### src/rtl/seg7_pkg.sv
// rtl/seg7_pkg.sv - shared constants, state type and helpers for the seven-segment scan controller
package seg7_pkg;

    localparam int NUM_DIGITS = 4;

    // Active-low patterns, bit order {g,f,e,d,c,b,a}
    localparam logic [6:0] SEG_OFF = 7'h7F;
    localparam logic [6:0] SEG_0   = 7'h40;
    localparam logic [6:0] SEG_1   = 7'h79;
    localparam logic [6:0] SEG_2   = 7'h24;
    localparam logic [6:0] SEG_3   = 7'h30;
    localparam logic [6:0] SEG_4   = 7'h19;
    localparam logic [6:0] SEG_5   = 7'h12;
    localparam logic [6:0] SEG_6   = 7'h02;
    localparam logic [6:0] SEG_7   = 7'h78;
    localparam logic [6:0] SEG_8   = 7'h00;
    localparam logic [6:0] SEG_9   = 7'h10;
    localparam logic [6:0] SEG_A   = 7'h08;
    localparam logic [6:0] SEG_B   = 7'h03;
    localparam logic [6:0] SEG_C   = 7'h46;
    localparam logic [6:0] SEG_D   = 7'h21;
    localparam logic [6:0] SEG_E   = 7'h06;
    localparam logic [6:0] SEG_F   = 7'h0E;

    typedef enum logic {
        BLANK = 1'b0,
        ON    = 1'b1
    } scan_state_t;

    // Active-low anode pattern selecting a single digit
    function automatic logic [NUM_DIGITS-1:0] an_select(input logic [1:0] dig);
        an_select = ~(4'b0001 << dig);
    endfunction

    // Digits 3..1 that are zero with no decimal point and only leading zeros above them
    function automatic logic [NUM_DIGITS-1:0] leading_zero_mask(input logic [15:0] val,
                                                                input logic [3:0]  dp);
        logic [NUM_DIGITS-1:0] m;
        m[3] = (val[15:12] == 4'h0) && !dp[3];
        m[2] = m[3] && (val[11:8] == 4'h0) && !dp[2];
        m[1] = m[2] && (val[7:4] == 4'h0) && !dp[1];
        m[0] = 1'b0;
        return m;
    endfunction

endpackage

### src/rtl/seg7_decode.sv
// rtl/seg7_decode.sv - combinational hex nibble to active-low seven-segment pattern
module seg7_decode
    import seg7_pkg::*;
(
    input  logic [3:0] nibble,
    output logic [6:0] seg
);

    always_comb begin
        seg = SEG_OFF;
        case (nibble)
            4'h0: seg = SEG_0;
            4'h1: seg = SEG_1;
            4'h2: seg = SEG_2;
            4'h3: seg = SEG_3;
            4'h4: seg = SEG_4;
            4'h5: seg = SEG_5;
            4'h6: seg = SEG_6;
            4'h7: seg = SEG_7;
            4'h8: seg = SEG_8;
            4'h9: seg = SEG_9;
            4'hA: seg = SEG_A;
            4'hB: seg = SEG_B;
            4'hC: seg = SEG_C;
            4'hD: seg = SEG_D;
            4'hE: seg = SEG_E;
            4'hF: seg = SEG_F;
            default: seg = SEG_OFF;
        endcase
    end

endmodule

### src/rtl/seg7_scan_ctrl.sv
// rtl/seg7_scan_ctrl.sv - 4-digit multiplexed display scanner, frame-synchronous double buffer; SEG7_LEADING_ZERO_BLANK_EN enables leading-zero blanking
module seg7_scan_ctrl
    import seg7_pkg::*;
#(
    parameter int TICK_DIV    = 100000,
    parameter int BLANK_TICKS = 1,
    parameter int ON_TICKS    = 4
) (
    input  logic        clk_100MHz,
    input  logic        rst,
    input  logic        load,
    input  logic [15:0] value_in,
    input  logic [3:0]  dp_in,
    input  logic [3:0]  en_in,
    output logic [3:0]  an,
    output logic [6:0]  seg,
    output logic        dp_n,
    output logic        frame_done
);

    localparam int TW   = $clog2(TICK_DIV);
    localparam int PMAX = (BLANK_TICKS > ON_TICKS) ? BLANK_TICKS : ON_TICKS;
    localparam int PW   = $clog2(PMAX + 1);

    localparam logic [TW-1:0] TCNT_LAST  = TW'(TICK_DIV - 1);
    localparam logic [PW-1:0] BLANK_LAST = PW'(BLANK_TICKS - 1);
    localparam logic [PW-1:0] ON_LAST    = PW'(ON_TICKS - 1);

    logic [TW-1:0] tcnt;
    logic          tick;
    logic [PW-1:0] pcnt, pcnt_nxt;
    scan_state_t   state, state_nxt;
    logic [1:0]    dig, dig_nxt;
    logic          boundary;

    // Enables are held inverted so a cleared register means every digit is lit
    logic [15:0] act_val, act_val_nxt, pnd_val;
    logic [3:0]  act_dp, act_dp_nxt, pnd_dp;
    logic [3:0]  act_dis, act_dis_nxt, pnd_dis;
    logic        pend, pend_nxt;

    logic [3:0]  nibble;
    logic [6:0]  seg_dec;
    logic [3:0]  lz_mask;
    logic        dark;
    logic [3:0]  an_nxt;
    logic [6:0]  seg_nxt;
    logic        dp_n_nxt;

    assign tick = (tcnt == TCNT_LAST);

    always_comb begin
        state_nxt = state;
        pcnt_nxt  = pcnt;
        dig_nxt   = dig;
        boundary  = 1'b0;
        case (state)
            BLANK: begin
                if (tick) begin
                    if (pcnt == BLANK_LAST) begin
                        state_nxt = ON;
                        pcnt_nxt  = '0;
                    end else begin
                        pcnt_nxt = pcnt + 1'b1;
                    end
                end
            end
            ON: begin
                if (tick) begin
                    if (pcnt == ON_LAST) begin
                        state_nxt = BLANK;
                        pcnt_nxt  = '0;
                        dig_nxt   = dig + 2'd1;
                        boundary  = (dig == 2'd3);
                    end else begin
                        pcnt_nxt = pcnt + 1'b1;
                    end
                end
            end
            default: begin
                state_nxt = BLANK;
                pcnt_nxt  = '0;
            end
        endcase
    end

    // A load landing on the boundary bypasses the pending register entirely
    always_comb begin
        act_val_nxt = act_val;
        act_dp_nxt  = act_dp;
        act_dis_nxt = act_dis;
        pend_nxt    = pend;
        if (boundary) begin
            pend_nxt = 1'b0;
            if (load) begin
                act_val_nxt = value_in;
                act_dp_nxt  = dp_in;
                act_dis_nxt = ~en_in;
            end else if (pend) begin
                act_val_nxt = pnd_val;
                act_dp_nxt  = pnd_dp;
                act_dis_nxt = pnd_dis;
            end
        end else if (load) begin
            pend_nxt = 1'b1;
        end
    end

`ifdef SEG7_LEADING_ZERO_BLANK_EN
    assign lz_mask = leading_zero_mask(act_val_nxt, act_dp_nxt);
`else
    assign lz_mask = '0;
`endif

    assign nibble = act_val_nxt[{dig_nxt, 2'b00} +: 4];

    seg7_decode u_decode (
        .nibble (nibble),
        .seg    (seg_dec)
    );

    // Pins are computed from next-state values so they change on the transition edge
    always_comb begin
        dark     = act_dis_nxt[dig_nxt] | lz_mask[dig_nxt];
        an_nxt   = 4'b1111;
        seg_nxt  = SEG_OFF;
        dp_n_nxt = 1'b1;
        if (state_nxt == ON) begin
            an_nxt   = dark ? 4'b1111 : an_select(dig_nxt);
            seg_nxt  = seg_dec;
            dp_n_nxt = ~act_dp_nxt[dig_nxt];
        end
    end

    always_ff @(posedge clk_100MHz or posedge rst) begin
        if (rst) begin
            tcnt       <= '0;
            pcnt       <= '0;
            state      <= BLANK;
            dig        <= 2'd0;
            act_val    <= '0;
            act_dp     <= '0;
            act_dis    <= '0;
            pnd_val    <= '0;
            pnd_dp     <= '0;
            pnd_dis    <= '0;
            pend       <= 1'b0;
            an         <= 4'b1111;
            seg        <= SEG_OFF;
            dp_n       <= 1'b1;
            frame_done <= 1'b0;
        end else begin
            tcnt       <= tick ? '0 : tcnt + 1'b1;
            pcnt       <= pcnt_nxt;
            state      <= state_nxt;
            dig        <= dig_nxt;
            act_val    <= act_val_nxt;
            act_dp     <= act_dp_nxt;
            act_dis    <= act_dis_nxt;
            pend       <= pend_nxt;
            if (load) begin
                pnd_val <= value_in;
                pnd_dp  <= dp_in;
                pnd_dis <= ~en_in;
            end
            an         <= an_nxt;
            seg        <= seg_nxt;
            dp_n       <= dp_n_nxt;
            frame_done <= boundary;
        end
    end

endmodule

### config.mk
export PLATFORM = ihp-sg13g2
export DESIGN_NAME = seg7_scan_ctrl
export DESIGN_NICKNAME = d
export VERILOG_FILES = /design/src/rtl/seg7_pkg.sv /design/src/rtl/seg7_decode.sv /design/src/rtl/seg7_scan_ctrl.sv
export SDC_FILE = /design/constraint.sdc
export NUM_CORES = 1
export LEC_CHECK = 0
export BUFFER_PORTS_ARGS = -buffer_cell sg13g2_buf_2
export CAP_MARGIN = 20
export CORE_MARGIN = 20
export CORE_UTILIZATION = 64
export DETAILED_ROUTE_END_ITERATION = 8
export HOLD_SLACK_MARGIN = 0.12
export PLACE_DENSITY = 0.95
export SYNTH_ARGS = -nofsm -noshare
export SYNTH_HDL_FRONTEND = slang
export SYNTH_HIERARCHICAL = 1
export SYNTH_SLANG_ARGS = --single-unit
### constraint.sdc
create_clock -name clk_100MHz -period 5.75 [get_ports clk_100MHz]
set_input_delay 0.575 -clock clk_100MHz [delete_from_list [all_inputs] [get_ports clk_100MHz]]
set_output_delay 0.575 -clock clk_100MHz [all_outputs]
set_load 0.1 [all_outputs]
After elaboration in Yosys (flattened, before gate mapping):

Memory sizes are Yosys's and may differ from the RTL's.
Cells that the tools add are included.

* $add $sub $neg: 3
* order comparisons: 1
* eq/ne operators: 5
* shift-type cells: 2
* multiplexer cells: 38
* bitwise logic cells: 5
* reduce and logical (&&, ||, !) cells: 3

Operators by type and width (count)
* $mux W16: 3
* $mux W4: 8
* $add A17 B1 Y17 const B: 1
* $eq A17 B17 Y1 const B: 1
* $mux W17: 1
* $shiftx A16 B5 Y4: 1
* $mux W1: 13
* $mux W3: 4
* $not A4 Y4: 2
* $mux W7: 1
* $bmux W1 S2: 3
* $mux W2: 3
* $pmux W3 S2: 1
* $ne A2 B2 Y1 const B: 2
* $shl A1 B2 Y4 const A: 1
* $add A3 B1 Y3 const B: 1
* $eq A3 B2 Y1 const B: 1
* $logic_not A3 Y1: 1
* $lt A2 B3 Y1 const B: 1
* $add A2 B1 Y2 const B: 1
* $eq A2 B2 Y1 const B: 1
* $not A1 Y1: 2
* $pmux W1 S2: 1
* $reduce_and A2 Y1: 1
* other kinds (2): 2

* register bits after elaboration: 85
* bits in read-only memories: 112
* input port bits: 27
* output and inout bits: 13
* word-level logic and storage cells: 73
* memories kept: 1

Memory list
* (no name shown): depth 16, bits a word 7, read ports 1, clocked after Yosys merged registers in 0, write ports 0, line seg7_decode.sv:11 `case (nibble)`

Longest topological paths before layout:

Gate-level depths: netlist (run 1).

* word-level depth: 10
* depth in mapped cells: 17
* gate-level depth less buffers: 11

Modules after synthesis:

The synthesis (run 1) kept the hierarchy.

Modules (own cells, without submodules)
* seg7_scan_ctrl: instances 1, cells an instance 430, area an instance 7886.4 µm², seq. area each 4164.0 µm²
* seg7_decode: instances 1, cells an instance 38, area an instance 448.1 µm², seq. area each 0.0 µm²

Least setup slack after synthesis (run 1):

No wires, ideal clock.

* path type: in2reg
* start: input port load
* end: register seg[3]
* library setup time: 0.122 ns
* data arrival time: 1.964 ns
* required time: 5.628 ns
* path slack: 3.663 ns
* stages: 13
* buffers on the path: 3
* cell sequence: buf_1 > nand4_1 > nor4_2 > buf_8 > a22oi_1 > a21o_1 > o21ai_1 > a221oi_1 > buf_8 > nor3_2 > a21oi_1 > a221oi_1 > nor2_1

* word-level cells in the longest chain between the ends: 5

Ends and longest elaborated chain
* start, declared: line seg7_scan_ctrl.sv:11 `input logic load,`
* $mux W16: line seg7_scan_ctrl.sv:95 `if (load) begin`
* $mux W16: line seg7_scan_ctrl.sv:93 `if (boundary) begin`
* $shiftx A16 B5 Y4: line seg7_scan_ctrl.sv:115 `assign nibble = act_val_nxt[{dig_nxt, 2'b00} +: 4];`
* net nibble[3]: line seg7_scan_ctrl.sv:42 `logic [3:0] nibble;`
* $mem_v2 Z16 W7
* net seg_dec[3]: line seg7_scan_ctrl.sv:43 `logic [6:0] seg_dec;`
* $mux W7: line seg7_scan_ctrl.sv:128 `if (state_nxt == ON) begin`
* end signal, assigned: line seg7_scan_ctrl.sv:167 `seg <= seg_nxt;`
* end, declared: line seg7_scan_ctrl.sv:16 `output logic [6:0] seg,`

The timed path passes the listed nets, and every way through them passes these cells.
A chain may end at the register's enable or synchronous reset.

Final worst setup path (run 1):

* start: register tcnt[7]
* end: register seg[3]

* word-level cells in the longest chain between the ends: 7
* elaborated cells on any way between the ends: 12
* classes of those cells: 1 x eq/ne; 1 x shift; 9 x mux; 1 x memory

Ends and longest elaborated chain
* start, declared: line seg7_scan_ctrl.sv:29 `logic [TW-1:0] tcnt;`
* start signal, assigned: line seg7_scan_ctrl.sv:153 `tcnt <= tick ? '0 : tcnt + 1'b1;`
* $eq A17 B17 Y1 (*): line seg7_scan_ctrl.sv:50 `assign tick = (tcnt == TCNT_LAST);`
* $mux W1: line seg7_scan_ctrl.sv:69 `if (tick) begin`
* $mux W1: line seg7_scan_ctrl.sv:57 `case (state)`
* $mux W16: line seg7_scan_ctrl.sv:93
* $shiftx A16 B5 Y4 (*): line seg7_scan_ctrl.sv:115
* net nibble[3]: line seg7_scan_ctrl.sv:42
* $mem_v2 Z16 W7 (*)
* net seg_dec[3]: line seg7_scan_ctrl.sv:43
* $mux W7 (*): line seg7_scan_ctrl.sv:128

The timed path passes the listed nets; every way through them passes the cells marked *.

==> results of run 1 <==
state kept, by name, indices dropped and copies added, names as in the netlist:
signal / cells
tcnt: 17
act_val: 16
pnd_val: 16
seg: 7
act_dis: 4
act_dp: 4
an: 4
pnd_dis: 4
pnd_dp: 4
pcnt: 3
dig: 2
dp_n: 1
frame_done: 1
pend: 1
state: 1
layout make-up:
type	count	area, um^2
Timing Repair Buffer	83	673
Fill cell	520	3520
Sequential cell	85	4160
Clock buffer	17	392
Inverter	41	238
Multi-Input combinational cell	311	3430
Clock inverter	11	59.9
kinds of logic after synthesis:
| kind of cell | Yosys count | share of synthesized area (%) |
|---|---|---|
| AO/OA/AOI/OAI | 90 | 11.8 |
| flip-flops | 85 | 50.0 |
| AND/OR/NAND/NOR | 172 | 19.1 |
| multiplexers | 33 | 7.42 |
| XOR/XNOR | 16 | 2.79 |
| buffers and inverters | 72 | 8.95 |
routing by layer:
layer	part of all wire, %	track usage (%)	routed length, um	vias up
Metal1	-	-	-	1836
Metal5	0.30	0	43	-
Metal2	53	23.3	7660	1702
Metal4	6.1	0.116	882	6
Metal3	40	12.3	5820	163
where the power goes:
group	switching, mW	internal [mW]
Combinational	0.0264	0.0248
Sequential	0.00658	0.794
Clock	0.152	0.216
cells in the mapped netlist, drive strengths merged (13+ instances only):
cell type / n
o21ai: 34
nor2: 45
nand2: 23
dfrbpq: 85
or2: 13
buf: 31
mux2: 32
a221oi: 17
inv: 41
and2: 15
a22oi: 22
placed cells by master (no fill, tap or decap), drive strengths merged, types with 12 or more instances in the layout:
cell | Yosys | final
buf | 31 | 100
dfrbpq | 85 | 85
inv | 41 | 52
nor2 | 45 | 45
o21ai | 34 | 34
mux2 | 32 | 32
nand2 | 23 | 23
a22oi | 22 | 22
a221oi | 17 | 17
and2 | 15 | 15
or2 | 13 | 13
nand3 | 12 | 12
nand2b | 12 | 12
nor2b | 12 | 12
worst max-delay path, delay by kind of cell (launching register included):
family,cells,cell delay [ps]
AND/OR/NAND/NOR,5,1090
AO/OA/AOI/OAI,5,870
buffers and inverters,2,400
flip-flops,1,220
stage by stage:
stage | setup slack (ps) | util (%) | instance area, um^2 | hold WS (ps) | power (mW)
2_1_floorplan | 3500 | - | 8340 | 250 | 0.844
3_3_place_gp | 3250 | 68.2 | 8500 | 276 | 0.855
3_5_place_dp | 3120 | 68.2 | 8500 | 283 | 0.858
4_1_cts | 3100 | 71.8 | 8950 | 294 | 1.23
5_1_grt | 2900 | 71.8 | 8950 | 308 | 1.25
6_report | 3050 | 71.8 | 8950 | 294 | 1.22
worst max path at each step:
stage,startpoint,end,slack (ps),depth (start not counted)
finish,tcnt[7]$_DFF_PP0_,seg[3]$_DFF_PP1_,3050,12
global route,tcnt[7]$_DFF_PP0_,seg[3]$_DFF_PP1_,2900,12
CTS,tcnt[7]$_DFF_PP0_,seg[3]$_DFF_PP1_,3100,12
global placement,load,seg[1]$_DFF_PP1_,3250,13
detailed placement,tcnt[7]$_DFF_PP0_,seg[3]$_DFF_PP1_,3120,12
floorplan,rst,act_dis[0]$_DFF_PP0_,3500,1
==> out/qor.tcl, run 1 <==
set qor(synthesis.instances) 468
set qor(initial_util_pct) 66.8
set qor(cts.repair.resized) 0
set qor(die_area_mm2) 0.0238
set qor(clk_pin_slew_worst_paths_ps) 30
set qor(rsz0062_at_grt) {false}
set qor(hold_path_depth) 1
set qor(synth_flop_cell) {dfrbpq_1}
set qor(critical-path-slowest-cell) {or4_1}
set qor(power.leakage_nw) 283
set qor(synth.lib_cells_used.distinct) 37
set qor(worstMarginPinSlew_ps) 517
set qor(post_drt_via_cell_ratio) 6.76
set qor(routed_wirelength_um) 14400
set qor(max_cap_violations) 0
set qor(worstPathArrival_ps) 2920
set qor(crit_type) {reg2reg}
set qor(placement.io_buffers) 39
set qor(place_inst) 520
set qor(antenna_found_initial) 0
set qor(avgSynthCellArea_um2) 17.8
set qor(run_status) {complete, but fails checks}
set qor(crit_path_start_kind) {flop}
set qor(post-cts-setup-buffer-count) 0
set qor(netlist_area_mm2) 0.00834
set qor(drtAntennaViolNets) 0
set qor(report.final.slew_viol_count) 0
set qor(layoutNonFillerInstCount) 548
set qor(groute.usage.overall_pct) 8.60
set qor(vdd_drop_max_uv) 1400
set qor(timing.critical_path.to_type) {flop}
set qor(failed_checks) {fanout limit}
set qor(setup-tns-final_ps) 0
set qor(reg2reg_setup_slack_ps) 3050
set qor(finalSetupViolations) 0
set qor(worst_hold_path_type) {reg2reg}
set qor(firstDrtPassIters) 4
set qor(core_area_mm2) 0.0125
set qor(nets) 566
set qor(netlist_top_cells_area) {dfrbpq_1 50%, mux2_1 7.0%, nor2_1 3.7%, o21ai_1 3.7%, buf_8 3.7%}
set qor(placementRows) 29
set qor(synth_largest_type_area_fraction_pct) 50.0
set qor(detailedRoute.firstIterationViolations) 392
set qor(antenna_cells_inserted) 0
set qor(die_height_um) 154
set qor(via_count_of_the_first_global_routing_pass) 3673
set qor(critical-path-max-stage-delay_ps) 410
set qor(critical_path.reg2reg.startpoint) {tcnt[7]$_DFF_PP0_}
set qor(dr_total_vias) 3707
set qor(nWellTaps) 0
set qor(clock_tree.buffer_depth) 2
set qor(htree_num_levels) 4
set qor(clk_root_buffer_cell) {buf_4}
set qor(crit_fanout) 8
set qor(i_o_pin_count) 40
set qor(holdPathEnd) {tcnt[3]$_DFF_PP0_}
set qor(clock-sinks) 85
set qor(synthesis.yosys.warnings) 4
set qor(die_width_um) 154
set qor(gp_routability_congestion) 0.496
set qor(postSynthNetCount) 495
set qor(reg2reg_to) {seg[3]$_DFF_PP1_}
set qor(report.final.hold_viol_count) 0
set qor(grt_start_max_net_pins) 17
set qor(syn_to_layout_area_delta_pct) 7.40
set qor(route.detailed.wl_per_inst_um) 26.3
set qor(detail_route.drc_violations) 0
set qor(final_period_minus_worst_setup_slack_ps) 2700
set qor(slew_headroom_pct) 79.4
set qor(req_time_crit_path_ps) 5970
set qor(tritoncts) {done}
set qor(yosys_register_bits) 85
set qor(grt-ovfl-total) 0
set qor(drive_gt1_share_pct) 12.6
set qor(final.period_utilization_pct) 47.0
set qor(clock_skew_ps) 5.51
set qor(cts_hold_buffers) 0
set qor(clk_latency_ps) 340
set qor(timing.critical_path.mode_cell) {a221oi_1}
set qor(sequential_to_total_area_share_from_yosys_stat_pct) 50.0
set qor(hold_path.startpoint) {tcnt[3]$_DFF_PP0_}
set qor(worst_r2r_path_depth) 12
set qor(wire_length_of_the_first_global_routing_pass_um) 23600
set qor(fanout_violations) 1
set qor(power_density_mw_per_mm2) 136
set qor(dp.final_hpwl_um) 11000
set qor(max_clock_freq_mhz) 370
set qor(crit_path_cell_trace) {nor2b_1, nand4_1, or4_1, buf_1, a221oi_1, a21o_1, o21ai_1, a221oi_1, buf_1, nand2b_1, a221oi_1, nor2_1}
set qor(tritoncts.num_buffers) 17
set qor(synth.largest_area_cell) {dfrbpq_1}
Power figures use the tool's default switching activity.
==> run 2: changes to the inputs <==
--- a/config.mk
+++ b/config.mk
@@ -8,10 +8,10 @@
 export BUFFER_PORTS_ARGS = -buffer_cell sg13g2_buf_2
 export CAP_MARGIN = 20
 export CORE_MARGIN = 20
-export CORE_UTILIZATION = 64
+export CORE_UTILIZATION = 60
 export DETAILED_ROUTE_END_ITERATION = 8
 export HOLD_SLACK_MARGIN = 0.12
-export PLACE_DENSITY = 0.95
+export PLACE_DENSITY = 0.93
 export SYNTH_ARGS = -nofsm -noshare
 export SYNTH_HDL_FRONTEND = slang
 export SYNTH_HIERARCHICAL = 1
==> constraint.sdc (replaced) <==
create_clock -name clk_100MHz -period 2.8 [get_ports clk_100MHz]
set_input_delay 0.28 -clock clk_100MHz [delete_from_list [all_inputs] [get_ports clk_100MHz]]
set_output_delay 0.28 -clock clk_100MHz [all_outputs]
set_load 0.1 [all_outputs]
==> run 2 against run 1 <==
The run still ends with fanout limit unresolved. Clock power rose by 110%. Die area rose by 4.9%. Sequential share of layout area fell by 0.86 points. Critical path type unchanged. Register-to-register slack got worse by 2900 ps. Maximum frequency rose by 3.8%. Via count fell by 0.43%. Hold slack got worse by 140 ps. Critical endpoint is now seg[0]$_DFF_PP1_. Cell count rose by 2.2%. Clock skew fell by 2.3 ps.
==> out/qor.tcl, run 2 (synthesis gave the netlist of run 1 again) <==
set qor(sequential_power_share_pct) 65.4 ;# -0.2 points
set qor(clk_latency_ps) 330 ;# about the same
set qor(largest_register_ffs) 17 ;# unchanged
set qor(power_mw) 2.51 ;# +110%
set qor(nWellTaps) 0 ;# unchanged
set qor(worst_r2r_path_depth) 12 ;# unchanged
set qor(share_comb_of_total_power_pct) 4.5 ;# +0.3 points
set qor(i_o_pin_count) 40 ;# unchanged
set qor(gp_routability_congestion) 0.476 ;# -4.0%
set qor(crit_path_start_kind) {flop}
set qor(final_period_minus_worst_setup_slack_ps) 2600 ;# -99.5 ps
set qor(core_area_mm2) 0.0133 ;# +6.9%
set qor(clock_tree.buffer_depth) 2 ;# unchanged
set qor(initial_util_pct) 62.5 ;# -4.3 points
set qor(antenna_found_initial) 0 ;# unchanged
set qor(place_inst) 523 ;# +0.58%
set qor(failed_checks) {fanout limit}
set qor(critical_path.startpoint) {tcnt[7]$_DFF_PP0_}
set qor(via_count_of_the_first_global_routing_pass) 3651 ;# -0.60%
set qor(worstPathArrival_ps) 2810 ;# -110 ps
set qor(layout_commonest_cell) {dfrbpq_1}
set qor(nets) 578 ;# +2.1%
set qor(groute.usage.overall_pct) 7.96 ;# -0.64 points
set qor(internal_power_mw) 2.13 ;# +110%
set qor(crit_type) {reg2reg}
set qor(vdd_drop_max_uv) 5830 ;# +320%
set qor(layout_common_cells) {85 x dfrbpq_1, 50 x inv_1, 47 x buf_1}
set qor(tritoncts) {done}
set qor(fanout_violations) 1 ;# unchanged
set qor(critical_path.reg2reg.startpoint) {tcnt[7]$_DFF_PP0_}
set qor(wl_metal4_um) 706 ;# -20%
set qor(die_area_mm2) 0.0249 ;# +4.9%
set qor(timing.critical_path.to_type) {flop}
set qor(timing.critical_path.max_delay_family) {simple AND/OR/NAND/NOR gates}
set qor(critical-path-max-stage-delay_ps) 350 ;# -60 ps
set qor(report.final.hold_viol_count) 0 ;# unchanged
set qor(power.share.clock_pct) 30.1 ;# about the same
set qor(worst_setup_path_endpoint) {seg[0]$_DFF_PP1_}
set qor(largest_registers) {tcnt x17, act_val x16, pnd_val x16}
set qor(rsz0062_at_grt) {false}
set qor(routed_wirelength_um) 14200 ;# -1.6%
set qor(syn_to_layout_area_delta_pct) 9.43
set qor(detail_route.drc_violations) 0 ;# unchanged
set qor(post-cts-setup-buffer-count) 0 ;# unchanged
set qor(die_height_um) 158 ;# +2.4%
set qor(post_drt_via_cell_ratio) 6.59 ;# -2.6%
set qor(firstDrtPassIters) 4 ;# unchanged
set qor(grt_start_max_net_pins) 17 ;# unchanged
set qor(wire_length_of_the_first_global_routing_pass_um) 22700 ;# -3.7%
set qor(netSwitchingFraction_pct) 15.3 ;# +0.058 points
set qor(worst_hold_path_type) {in2reg}
set qor(path_buf_inv) 1 ;# -1
set qor(power.leakage_nw) 327 ;# +16%
set qor(critical-path-slowest-cell) {or4_1}
set qor(route.detailed.wl_per_inst_um) 25.3 ;# -3.7%
set qor(worstMarginPinSlew_ps) 433 ;# -83.8 ps
set qor(clock-sinks) 85 ;# unchanged
set qor(grt-ovfl-total) 0 ;# unchanged
set qor(critical_path_cell_count) 12 ;# unchanged
set qor(hold_path_depth) 2 ;# +1
set qor(req_time_crit_path_ps) 3010 ;# -2960 ps
set qor(slew_headroom_pct) 82.7 ;# +3.3 points
set qor(clock_skew_ps) 3.17 ;# -2.34 ps
set qor(setup-tns-final_ps) 0 ;# unchanged
set qor(netSwitchingPower_mw) 0.384 ;# +110%
set qor(placement.io_buffers) 39 ;# unchanged
set qor(drive_gt1_share_pct) 12.3 ;# -0.27 points
set qor(tritoncts.num_buffers) 17 ;# unchanged
set qor(detailedRoute.firstIterationViolations) 193 ;# -51%
set qor(max_clock_freq_mhz) 384 ;# +3.8%
set qor(htree_num_levels) 4 ;# unchanged
set qor(dp.final_hpwl_um) 10600 ;# -3.1%
set qor(report.final.slew_viol_count) 0 ;# unchanged
set qor(run_status) {complete, but fails checks}
set qor(crit_fanout) 7 ;# -1
set qor(crit_path_cell_trace) {nor2b_1, nand4_1, or4_1, a221oi_1, a21o_1, o21ai_1, a221oi_1, buf_1, nand2b_1, nand3_1, nand3_1, nor2_1}
set qor(drtAntennaViolNets) 0 ;# unchanged
set qor(reg2reg_setup_slack_ps) 200 ;# -2850 ps
set qor(clk_pin_slew_worst_paths_ps) 30 ;# about the same
set qor(dr_wl_metal3_um) 5790 ;# -0.41%
set qor(dr_total_vias) 3691 ;# -0.43%
set qor(die_width_um) 158 ;# +2.4%
set qor(clk_root_buffer_cell) {buf_4}
set qor(layoutNonFillerInstCount) 560 ;# +2.2%
set qor(registers.top_by_ff_count) {tcnt}
set qor(max_cap_violations) 0 ;# unchanged
set qor(reg2reg_to) {seg[0]$_DFF_PP1_}
set qor(finalSetupViolations) 0 ;# unchanged
set qor(wl_metal2_um) 7680 ;# +0.25%
set qor(placementRows) 30 ;# +3.4%
set qor(antenna_cells_inserted) 0 ;# unchanged
set qor(final.period_utilization_pct) 92.9 ;# +46 points
set qor(power_density_mw_per_mm2) 276 ;# +100%
==> run 2: cell types whose count changed in the layout (fill, tap and decap cells not counted), sizes merged <==
cell         previous run  this run
buf                   100       103
dlygate4sd3             0         9
==> run 2: worst min path at each step <==
stage	start	endpoint	slack [ps]
after CTS	value_in[2]	pnd_val[2]$_DFFE_PP0P_	130
after global routing	value_in[0]	pnd_val[0]$_DFFE_PP0P_	120
after floorplan	act_dis[1]$_DFF_PP0_	an[1]$_DFF_PP1_	250
final	value_in[14]	pnd_val[14]$_DFFE_PP0P_	150
after global placement	act_dis[1]$_DFF_PP0_	an[1]$_DFF_PP1_	270
after detailed placement	pnd_dis[0]$_DFFE_PP0P_	pnd_dis[0]$_DFFE_PP0P_	290
==> run 2: cell type report <==
cell class	count	area [um^2]
Sequential cell	85	4160
Timing Repair Buffer	95	842
Clock buffer	17	392
Multi-Input combinational cell	311	3430
Clock inverter	11	59.9
Inverter	41	238
Fill cell	586	4210
==> run 2: metal layers <==
layer	global-route usage (%)	part of all wire, %
Metal4	0	5.0
Metal5	0	0
Metal2	21.7	54
Metal3	11.4	41
==> run 2: repair_timing <==
action                     in CTS  in global routing
resized for setup               0                  0
hold endpoints to repair        7                  5
hold buffers                    4                  5
setup endpoints to repair       0                  0
==> run 2: worst reg2reg max path: stages (launching register included) <==
cell	delay, ps
dfrbpq_1	230
nor2b_1	150
nand4_1	340
or4_1	350
a221oi_1	270
a21o_1	180
o21ai_1	60
a221oi_1	310
buf_1	240
nand2b_1	120
nand3_1	70
nand3_1	80
nor2_1	70
==> run 2: power groups by stage <==
| stage | logic [mW] | registers (mW) | clock network, mW |
|---|---|---|---|
| after CTS | 0.108 | 1.64 | 0.769 |
| after global placement | 0.0989 | 1.66 | 0 |
| after global routing | 0.122 | 1.65 | 0.819 |
| after detailed placement | 0.103 | 1.66 | 0 |
| after floorplan | 0.0740 | 1.66 | 0 |
| final | 0.113 | 1.64 | 0.758 |
==> run 2: stage by stage <==
step	area, um^2	utilization, %	setup slack (ps)	hold slack, ps
3_5_place_dp	8520	63.9	302	285
2_1_floorplan	8340	-	720	250
6_report	9120	68.4	198	150
4_1_cts	9040	67.8	247	127
5_1_grt	9120	68.4	77.7	124
3_3_place_gp	8520	63.9	448	273
